--- src/rtl/set_assoc_cache.sv ---
// set_assoc_cache: N-way set-associative, word-line, write-through data cache
// with tree pseudo-LRU replacement and a blocking miss/store handshake.
// Optional feature: define CACHE_STATS_EN to add saturating hit/miss counters.
module set_assoc_cache #(
  parameter int unsigned WAYS       = 2,
  parameter int unsigned SETS       = 8,
  parameter int unsigned DATA_WIDTH = 32
) (
  input  logic                  clk,
  input  logic                  rst,
  input  logic                  req_valid_i,
  input  logic                  req_write_i,
  input  logic [DATA_WIDTH-1:0] addr_i,
  input  logic [DATA_WIDTH-1:0] wdata_i,
  output logic [DATA_WIDTH-1:0] rdata_o,
  output logic                  ready_o,
  output logic                  hit_o,
  output logic                  mem_req_o,
  output logic                  mem_write_o,
  output logic [DATA_WIDTH-1:0] mem_addr_o,
  output logic [DATA_WIDTH-1:0] mem_wdata_o,
  input  logic [DATA_WIDTH-1:0] mem_rdata_i,
  input  logic                  mem_ack_i
`ifdef CACHE_STATS_EN
  ,
  output logic [31:0]           hit_count_o,
  output logic [31:0]           miss_count_o
`endif
);

  localparam int unsigned SET_BITS  = $clog2(SETS);
  localparam int unsigned TAG_WIDTH = DATA_WIDTH - SET_BITS - 2;
  localparam int unsigned WAY_BITS  = $clog2(WAYS);
  localparam int unsigned PLRU_W    = WAYS - 1;

  typedef enum logic [1:0] {
    IDLE  = 2'd0,
    FILL  = 2'd1,
    WRITE = 2'd2
  } state_t;

  state_t state;
  state_t state_next;

  logic [WAYS-1:0]       valid_mem [SETS];
  logic [PLRU_W-1:0]     plru_mem  [SETS];
  logic [TAG_WIDTH-1:0]  tag_mem   [SETS][WAYS];
  logic [DATA_WIDTH-1:0] data_mem  [SETS][WAYS];

  logic [SET_BITS-1:0]   set_idx;
  logic [TAG_WIDTH-1:0]  tag;
  logic [WAYS-1:0]       set_valid;
  logic [PLRU_W-1:0]     set_plru;
  logic                  lookup_hit;
  logic [WAY_BITS-1:0]   hit_way;
  logic [DATA_WIDTH-1:0] hit_data;
  logic [WAY_BITS-1:0]   victim_way;
  logic [WAY_BITS-1:0]   touch_way;
  logic                  fill_we;
  logic                  wr_we;
  logic                  plru_we;
  logic                  unused_addr_bits;

  assign set_idx          = addr_i[SET_BITS+1:2];
  assign tag              = addr_i[DATA_WIDTH-1:SET_BITS+2];
  assign set_valid        = valid_mem[set_idx];
  assign set_plru         = plru_mem[set_idx];
  assign unused_addr_bits = ^addr_i[1:0];
  assign hit_o            = !rst && req_valid_i && lookup_hit;

  // Tree PLRU: each node bit points toward the victim half; touching a way
  // flips every node on its path to point away from it.
  function automatic logic [PLRU_W-1:0] plru_touch(input logic [PLRU_W-1:0] cur,
                                                   input logic [WAY_BITS-1:0] way);
    logic [PLRU_W-1:0] nxt;
    logic              dir;
    int unsigned       node;
    nxt  = cur;
    node = 0;
    for (int unsigned lvl = 0; lvl < WAY_BITS; lvl++) begin
      dir                   = way[WAY_BITS'(WAY_BITS - 1 - lvl)];
      nxt[WAY_BITS'(node)]  = ~dir;
      node                  = 2 * node + 1 + 32'(dir);
    end
    return nxt;
  endfunction

  // Tag lookup across all ways of the addressed set.
  always_comb begin
    lookup_hit = 1'b0;
    hit_way    = '0;
    hit_data   = '0;
    for (int w = 0; w < int'(WAYS); w++) begin
      if (set_valid[WAY_BITS'(w)] && (tag_mem[set_idx][WAY_BITS'(w)] == tag)) begin
        lookup_hit = 1'b1;
        hit_way    = WAY_BITS'(w);
        hit_data   = data_mem[set_idx][WAY_BITS'(w)];
      end
    end
  end

  // Victim: lowest-index invalid way, otherwise follow the PLRU tree.
  always_comb begin
    int unsigned node;
    logic        found;
    victim_way = '0;
    found      = 1'b0;
    node       = 0;
    for (int w = int'(WAYS) - 1; w >= 0; w--) begin
      if (!set_valid[WAY_BITS'(w)]) begin
        victim_way = WAY_BITS'(w);
        found      = 1'b1;
      end
    end
    if (!found) begin
      for (int unsigned lvl = 0; lvl < WAY_BITS; lvl++) begin
        node = 2 * node + 1 + 32'(set_plru[WAY_BITS'(node)]);
      end
      victim_way = WAY_BITS'(node - PLRU_W);
    end
  end

  // FSM state register.
  always_ff @(posedge clk) begin
    if (rst) state <= IDLE;
    else     state <= state_next;
  end

  // Next-state, handshake outputs and array write enables.
  always_comb begin
    state_next  = state;
    ready_o     = 1'b0;
    rdata_o     = '0;
    mem_req_o   = 1'b0;
    mem_write_o = 1'b0;
    mem_addr_o  = '0;
    mem_wdata_o = '0;
    fill_we     = 1'b0;
    wr_we       = 1'b0;
    plru_we     = 1'b0;
    touch_way   = hit_way;
    case (state)
      IDLE: begin
        if (req_valid_i) begin
          if (req_write_i) begin
            state_next = WRITE;
          end else if (lookup_hit) begin
            ready_o = 1'b1;
            rdata_o = hit_data;
            plru_we = 1'b1;
          end else begin
            state_next = FILL;
          end
        end
      end
      FILL: begin
        mem_req_o  = 1'b1;
        mem_addr_o = {addr_i[DATA_WIDTH-1:2], 2'b00};
        if (mem_ack_i) begin
          fill_we    = 1'b1;
          plru_we    = 1'b1;
          touch_way  = victim_way;
          state_next = IDLE;
        end
      end
      WRITE: begin
        mem_req_o   = 1'b1;
        mem_write_o = 1'b1;
        mem_addr_o  = {addr_i[DATA_WIDTH-1:2], 2'b00};
        mem_wdata_o = wdata_i;
        if (mem_ack_i) begin
          ready_o    = 1'b1;
          wr_we      = lookup_hit;
          plru_we    = lookup_hit;
          state_next = IDLE;
        end
      end
      default: state_next = IDLE;
    endcase
    if (rst) begin
      ready_o = 1'b0;
      rdata_o = '0;
      fill_we = 1'b0;
      wr_we   = 1'b0;
      plru_we = 1'b0;
    end
  end

  // Valid and PLRU state; cleared by reset.
  always_ff @(posedge clk) begin
    if (rst) begin
      for (int s = 0; s < int'(SETS); s++) begin
        valid_mem[SET_BITS'(s)] <= '0;
        plru_mem[SET_BITS'(s)]  <= '0;
      end
    end else begin
      if (fill_we) valid_mem[set_idx][victim_way] <= 1'b1;
      if (plru_we) plru_mem[set_idx] <= plru_touch(set_plru, touch_way);
    end
  end

  // Tag and data arrays; not reset, guarded by the valid bits.
  always_ff @(posedge clk) begin
    if (fill_we) begin
      tag_mem[set_idx][victim_way]  <= tag;
      data_mem[set_idx][victim_way] <= mem_rdata_i;
    end
    if (wr_we) data_mem[set_idx][hit_way] <= wdata_i;
  end

`ifdef CACHE_STATS_EN
  // One count per IDLE lookup with a request present; saturating.
  always_ff @(posedge clk) begin
    if (rst) begin
      hit_count_o  <= '0;
      miss_count_o <= '0;
    end else if (state == IDLE && req_valid_i) begin
      if (lookup_hit) begin
        if (hit_count_o != '1) hit_count_o <= hit_count_o + 32'd1;
      end else begin
        if (miss_count_o != '1) miss_count_o <= miss_count_o + 32'd1;
      end
    end
  end
`endif

endmodule

--- config.mk ---
export PLATFORM = asap7
export DESIGN_NAME = set_assoc_cache
export DESIGN_NICKNAME = d
export VERILOG_FILES = /design/src/rtl/set_assoc_cache.sv
export SDC_FILE = /design/constraint.sdc
export NUM_CORES = 1
export LEC_CHECK = 0
export BUFFER_PORTS_ARGS = -buffer_cell BUFx2_ASAP7_75t_R
export CORE_UTILIZATION = 55
export CORNER = BC
export DETAILED_ROUTE_END_ITERATION = 10
export PLACE_DENSITY = 0.76
export SLEW_MARGIN = 5
export SYNTH_ARGS = -nofsm -noshare
export SYNTH_HDL_FRONTEND = slang
export SYNTH_SLANG_ARGS = --single-unit
--- constraint.sdc ---
# times in ps, capacitances in fF
create_clock -name clk -period 1020 [get_ports clk]
set_input_delay 204 -clock clk [delete_from_list [all_inputs] [get_ports clk]]
set_output_delay 204 -clock clk [all_outputs]
set_load 1 [all_outputs]
==> key figures, run 1 <==
Outcome
  • Outcome: completed

Logic synthesis
  • Top-count cell post-synth: DFFHQNx1
  • Synth top area cells: DFFHQNx1 44%, OAI22x1 15%, AO21x1 5.3%
  • Synthesis warning total: 3
  • Area share of the leading cell type in the synthesized netlist: 0.4413
  • Cell taking the most area after synthesis: DFFHQNx1
  • Sequential share of the synthesized area: 0.4413
  • Largest family of logic cells by synthesized area: compound AO/OA/AOI/OAI gates
  • Compound-Gate Fraction of Synth Area: 0.3098
  • Async SR Flop Fraction: 0
  • Register bit total from synthesis: 490
  • Xor/xnor share of the synthesized area: 0.008422
  • Commonest cells post-synth: 490 x DFFHQNx1, 333 x OAI22x1, 196 x AO21x1
  • Adder-Cell Fraction of Synth Area: 0
  • Mapped Area: 323.7 µm²
  • Syn Area/Cell: 0.1457 µm²
  • Post-synth cell types: 44
  • Simple-Gate Fraction of Synth Area: 0.1691
  • Synth Flop Type: DFFHQNx1
  • Post-Syn Instances: 2222

Floorplan
  • Die height: 26.26 µm
  • Core ar.: between 500 and 600 µm²
  • Chip width: between 20 and 30 µm
  • DIE AREA: slightly below 700 µm²
  • Starting Density: 0.5569
  • Row count: 89
  • Top Ports: around 200

GRT
  • Number of global-route vias before repair: just under 20000
  • Overflow left after global routing: 0
  • Gr usage total: 0.1173
  • Largest net degree at the start of global routing: between 100 and 150
  • First-pass GRT wire length: around 11000 µm

Finish
  • Final Cell Area: ~340 µm²
  • Layout Cells excl Fill: between 2000 and 2500
  • Layout cell share with drive strength beyond 1: 0.2835
  • Synth-to-Final Area Change: 3.603%
  • Final #Nets: between 2000 and 2500
  • N_diodes: 0

Timing
  • Worst Skew: 9.162 ps
  • Final Critical Period: 869.4 ps
  • Max Freq: approximately 1200 MHz
  • Worst slew margin: 0.07237
  • Max-slew violations: 0
  • Fin. Hold Viols: 0
  • Total negative slack: 0 ps
  • Worst slew pin tran: 296.8 ps
  • RSZ-0062 raised after global routing: false
  • Number of setup violations in the final report: 0
  • Crit share post-route: 0.8523

Critical path
  • Crit-path slowest cell: AND3x1
  • RR Startpoint: state[0]
  • Crit path launch type: input port
  • CP max FO: 123
  • Crit path cell chain: BUFx4, BUFx6f, OA211x2, OR4x1, XOR2x2, OR5x1, NOR3x1, AND3x1, BUFx3, AND2x2, BUFx2
  • Crit path DAT: between 600 and 700 ps
  • Worst setup EP type: output pin
  • Max incr delay on CP: around 69 ps
  • Setup slack, reg-to-reg: 536 ps
  • Crit path kind: in2out
  • Crit-path leading delay family: simple AND/OR/NAND/NOR gates
  • Cell count of the worst reg-to-reg path: 8
  • Reg2reg end: tag_mem[4][49]
  • Buffers and inverters on the worst path: 4
  • CP required: 816 ps

Detailed routing
  • Drt total wl: between 7000 and 8000 µm
  • Via density: a little under 9
  • Wire per inst: 2.879 µm
  • Vias: around 22000
  • Number of routed nets with antenna violations: 0
  • First drt pass iteration count: 5
  • Initial DRC count: 500
  • DR DRC count: 0

Place
  • Final GP Congestion: ~0.57
  • Hpwl dp: 4185 µm
  • IO buf count: 196
  • DP Cell Count: roughly 2400
  • Placed cell areas: about 330 µm²

Run
  • Maxcap violations: 0

Worst hold path
  • Worst hold endpoint: valid_mem[7][0]
  • Worst hold stages: 1
  • Hold Path Class: reg2reg
  • Min-delay src: valid_mem[7][0]

Clock network
  • Hold buffer count at CTS: 0
  • Clk pin slew, worst setup/hold paths: ~15 ps
  • Post-CTS Resized: 0
  • Setup bufs post-CTS: 0
  • Maximum clock insertion buffer count: 3
  • CTS tree: done
  • CTS H-tree depth: 1
  • CTS buffer count: 25
  • Root buf cell: BUFx8
  • Sink Count: roughly 500
  • Clock Latency Late Sink: approximately 75 ps

Pwr
  • P per Cell Area: roughly 5200 mW/mm²
  • Leakage: ~0.22 µW
  • Maximum vdd ir drop: roughly 1.8 mV
==> layout make-up <==
class / instances / area, µm²
inverters: 75 / 3.310
clock inverters: 12 / 1.108
repair buffers: 217 / 16.50
tie cells: 2 / 0.08748
fillers: 2785 / 245.9
clock buffers: 31 / 8.150
well taps: 178 / 5.190
multi-input cells: 1427 / 158.2
flip-flops and latches: 490 / 142.9
==> through the flow <==
stage                       util  setup WS, ps  power, µW  hold WS, ps
final                     0.5770         150.6       1740        33.62
after global routing      0.5770         155.1       1777        35.26
after CTS                 0.5770         173.7       1742        33.70
after detailed placement  0.5610         174.4       1275        33.03
after global placement    0.5610         176.1       1270        33.06
after floorplan                -         342.1       1237        31.92
==> kinds of logic after synthesis <==
family / Yosys count
simple gates: 613
buf+inv: 304
xor+xnor: 17
flops: 490
other cells: 1
compound gates: 797
==> layout by cell type, fill, tap and decap left out, drive strengths merged, types with 5 or more instances in the layout <==
cell / instances
AND2: 134
AND3: 56
AND4: 5
AO21: 196
AO32: 17
AO33: 6
AOI21: 7
AOI211: 6
AOI22: 32
BUF: 248
DFFHQN: 490
INV: 87
NAND2: 172
NOR2: 163
OA21: 79
OA211: 45
OA22: 28
OA222: 14
OA31: 8
OA33: 8
OAI21: 12
OAI22: 333
OR2: 23
OR3: 24
OR4: 27
XNOR2: 12
XOR2: 5
==> where the power goes <==
part           switching (µW)  internal (µW)
Clock                     256            231
Sequential               83.7            892
Combinational             120            157
Total                     460           1280
==> worst max path at each step <==
stage | from | to | slack, ps | cells past startpoint
final | addr_i[2] | rdata_o[23] | 151 | 11
after global routing | addr_i[4] | rdata_o[23] | 155 | 12
after CTS | addr_i[4] | rdata_o[23] | 174 | 12
after detailed placement | addr_i[4] | rdata_o[23] | 174 | 12
after global placement | addr_i[4] | rdata_o[23] | 176 | 12
after floorplan | addr_i[2] | ready_o | 342 | 13
==> routing by layer <==
metal,routed length (µm),track usage,up-vias
M7,0,0,-
M6,1,0,0
M5,166,0.01952,2
M4,728,0.02070,159
M3,3403,0.2416,1410
M2,2701,0.2867,12000
M1,-,-,7940
==> flip-flops by register name, indices dropped and copies added (netlist names) <==
signal,count
plru_mem,8
state,2
data_mem,256
tag_mem,216
valid_mem,8
(Power assumes the default switching activity.)
==> run 2, diff against run 1 <==
--- a/config.mk
+++ b/config.mk
@@ -6,10 +6,9 @@
 export NUM_CORES = 1
 export LEC_CHECK = 0
 export BUFFER_PORTS_ARGS = -buffer_cell BUFx2_ASAP7_75t_R
-export CORE_UTILIZATION = 55
+export CORE_UTILIZATION = 36
 export CORNER = BC
 export DETAILED_ROUTE_END_ITERATION = 10
-export PLACE_DENSITY = 0.76
 export SLEW_MARGIN = 5
 export SYNTH_ARGS = -nofsm -noshare
 export SYNTH_HDL_FRONTEND = slang
==> key figures, run 2 (synthesis gave the netlist of run 1 again) <==
Timing
  • Fin. Hold Viols: 0 (unchanged)
  • RSZ-0062 raised after global routing: false
  • Worst Skew: 10.34 ps (+1.175 ps)
  • Worst slew margin: 0.2632 (+0.1908)
  • Total negative slack: 0 ps (unchanged)
  • Max Freq: 1126 MHz (-2.1%)
  • Number of setup violations in the final report: 0 (unchanged)
  • Worst slew pin tran: 235.8 ps (-61.06 ps)
  • Max-slew violations: 0 (unchanged)
  • Final Critical Period: 888.4 ps (+19.06 ps)
  • Crit share post-route: 0.8710 (+0.01869)

Critical path
  • Most frequent CP cell: BUFx3
  • CP required: 816 ps (about the same)
  • Crit path cell chain: BUFx4, INVx2, BUFx3, NAND2x1, AO32x1, AO221x1, XNOR2x2, OA211x2, AND5x1, AND3x1, BUFx3, AND2x2, BUFx2
  • Crit path DAT: 684 ps (+19 ps)
  • Crit path kind: in2out
  • Max incr delay on CP: 73 ps (+4 ps)
  • Crit path launch type: input port
  • CP max FO: 54 (-56%)
  • Crit-path slowest cell: INVx2
  • Worst setup EP type: output pin

Finish
  • N_diodes: 0 (unchanged)
  • FILL cells: 3929 (+41%)
  • Most frequent cells in the layout: 490 x DFFHQNx1, 333 x OAI22x1, 197 x BUFx2
  • Commonest non-fill, non-tap cell in the layout: DFFHQNx1
  • Number of flip-flops in the largest register: 256 (unchanged)
  • Reg with most FFs: data_mem
  • Final #Nets: 2340 (+0.043%)
  • Layout cell share with drive strength beyond 1: 0.2836 (about the same)
  • Top Registers: data_mem (256), tag_mem (216)
  • Post-route core utilization: 0.3826 (-0.1943)
  • Synth-to-Final Area Change: 5.008%

Detailed routing
  • M3 Wirelength: 3629 µm (+6.6%)
  • First drt pass iteration count: 4 (-1)
  • Routed M2 length: 3292 µm (+22%)
  • Number of routed nets with antenna violations: 0 (unchanged)
  • Initial DRC count: 456 (-8.8%)
  • DR DRC count: 0 (unchanged)
  • Via density: 8.470 (-4.2%)
  • Top Metal Used: M6
  • Vias: 21420 (-0.42%)
  • M4 wire length: 654 µm (-10%)
  • Wire per inst: 3.057 µm (+6.2%)
  • Drt total wl: 7730 µm (+10%)

Place
  • Hpwl dp: 4628 µm (+11%)
  • IO buf count: 196 (unchanged)
  • Final GP Congestion: 0.5551 (-2.0%)

Clock network
  • Sink Count: 490 (unchanged)
  • CTS tree: done
  • CTS H-tree depth: 1 (unchanged)
  • Maximum clock insertion buffer count: 3 (unchanged)
  • Post-CTS Resized: 0 (unchanged)
  • Setup bufs post-CTS: 0 (unchanged)
  • Clock Latency Late Sink: 77 ps (+2 ps)
  • CTS buffer count: 25 (unchanged)
  • Hold buffer count at CTS: 0 (unchanged)
  • Clk pin slew, worst setup/hold paths: 14 ps (about the same)
  • Root buf cell: BUFx8

Floorplan
  • Chip width: 31.99 µm (+22%)
  • Starting Density: 0.3644 (-0.1925)
  • Die height: 31.99 µm (+22%)
  • DIE AREA: 0.001023 mm² (+48%)
  • Top Ports: 201 (unchanged)
  • Core ar.: 888.5 µm² (+53%)
  • Row count: 110 (+24%)

GRT
  • Gr usage total: 0.08736 (-0.02992)
  • First-pass GRT wire length: 11460 µm (+7.9%)
  • Overflow left after global routing: 0 (unchanged)
  • Largest net degree at the start of global routing: 68 (-45%)
  • Number of global-route vias before repair: 19500 (-0.25%)

Pwr
  • Maximum vdd ir drop: 1.905 mV (+7.4%)
  • Overall power consumption: 1797 µW (+3.3%)
  • Leakage: 0.2182 µW (+0.94%)
  • P per Cell Area: 5285 mW/mm² (+1.9%)

Run
  • Maxcap violations: 0 (unchanged)

Outcome
  • Outcome: completed

Worst hold path
  • Hold Path Class: reg2reg
-- run 2: changes by cell type in the layout (fill, tap and decap cells not counted), sizes merged --
cell,delta
INV,-9
BUF,+8
-- run 2: final timing paths --
check                                startpoint              end  slack [ps]  depth (start not counted)
worst min register to register  valid_mem[7][0]  valid_mem[7][0]          34                          1
worst max-delay path                  addr_i[2]      rdata_o[18]         132                         13
worst min-delay path            valid_mem[7][0]  valid_mem[7][0]          34                          1
worst max register to register   tag_mem[7][48]  data_mem[5][55]         558                         11
-- run 2: routing by layer --
metal,global-route usage,vias to the layer above
M1,-,7940
M2,0.2203,12170
M3,0.1737,1190
M4,0.01881,120
M5,0.01174,2
M6,0,0
M7,0,-
-- run 2: final cells by class --
class	count	area (µm²)	area share
clock buffers	38	10.47	0.03079
repair buffers	218	16.71	0.04915
clock inverters	3	0.2187	0.0006433
flip-flops and latches	490	142.9	0.4203
inverters	75	3.310	0.009735
multi-input cells	1427	158.2	0.4655
tie cells	2	0.08748	0.0002573
well taps	276	8.048	0.02367
-- run 2: through the flow --
| step | hold WS (ps) | std cells | cell area (µm²) | worst slack, ps |
|---|---|---|---|---|
| 2_1_floorplan | 31.92 | 2223 | 323.8 | 342.1 |
| 3_3_place_gp | 32.73 | 2488 | 329.3 | 135.1 |
| 3_5_place_dp | 33.13 | 2488 | 329.3 | 137.2 |
| 4_1_cts | 33.37 | 2529 | 340.0 | 135.1 |
| 5_1_grt | 34.17 | 2529 | 340.0 | 115.0 |
| 6_report | 33.50 | 2529 | 340.0 | 131.6 |
-- run 2: critical path: cells and delay by family --
kind	cells	cell delay, ps
XOR/XNOR	1	22
buffers and inverters	5	216
AND/OR/NAND/NOR	4	128
AO/OA/AOI/OAI	3	72
-- run 2: where the power goes --
| part | leakage (µW) | switching (µW) | total, µW | internal, µW |
|---|---|---|---|---|
| registers | 0.0663 | 82.4 | 975 | 892 |
| clock network | 0.0106 | 251 | 543 | 292 |
| logic | 0.141 | 122 | 278 | 156 |
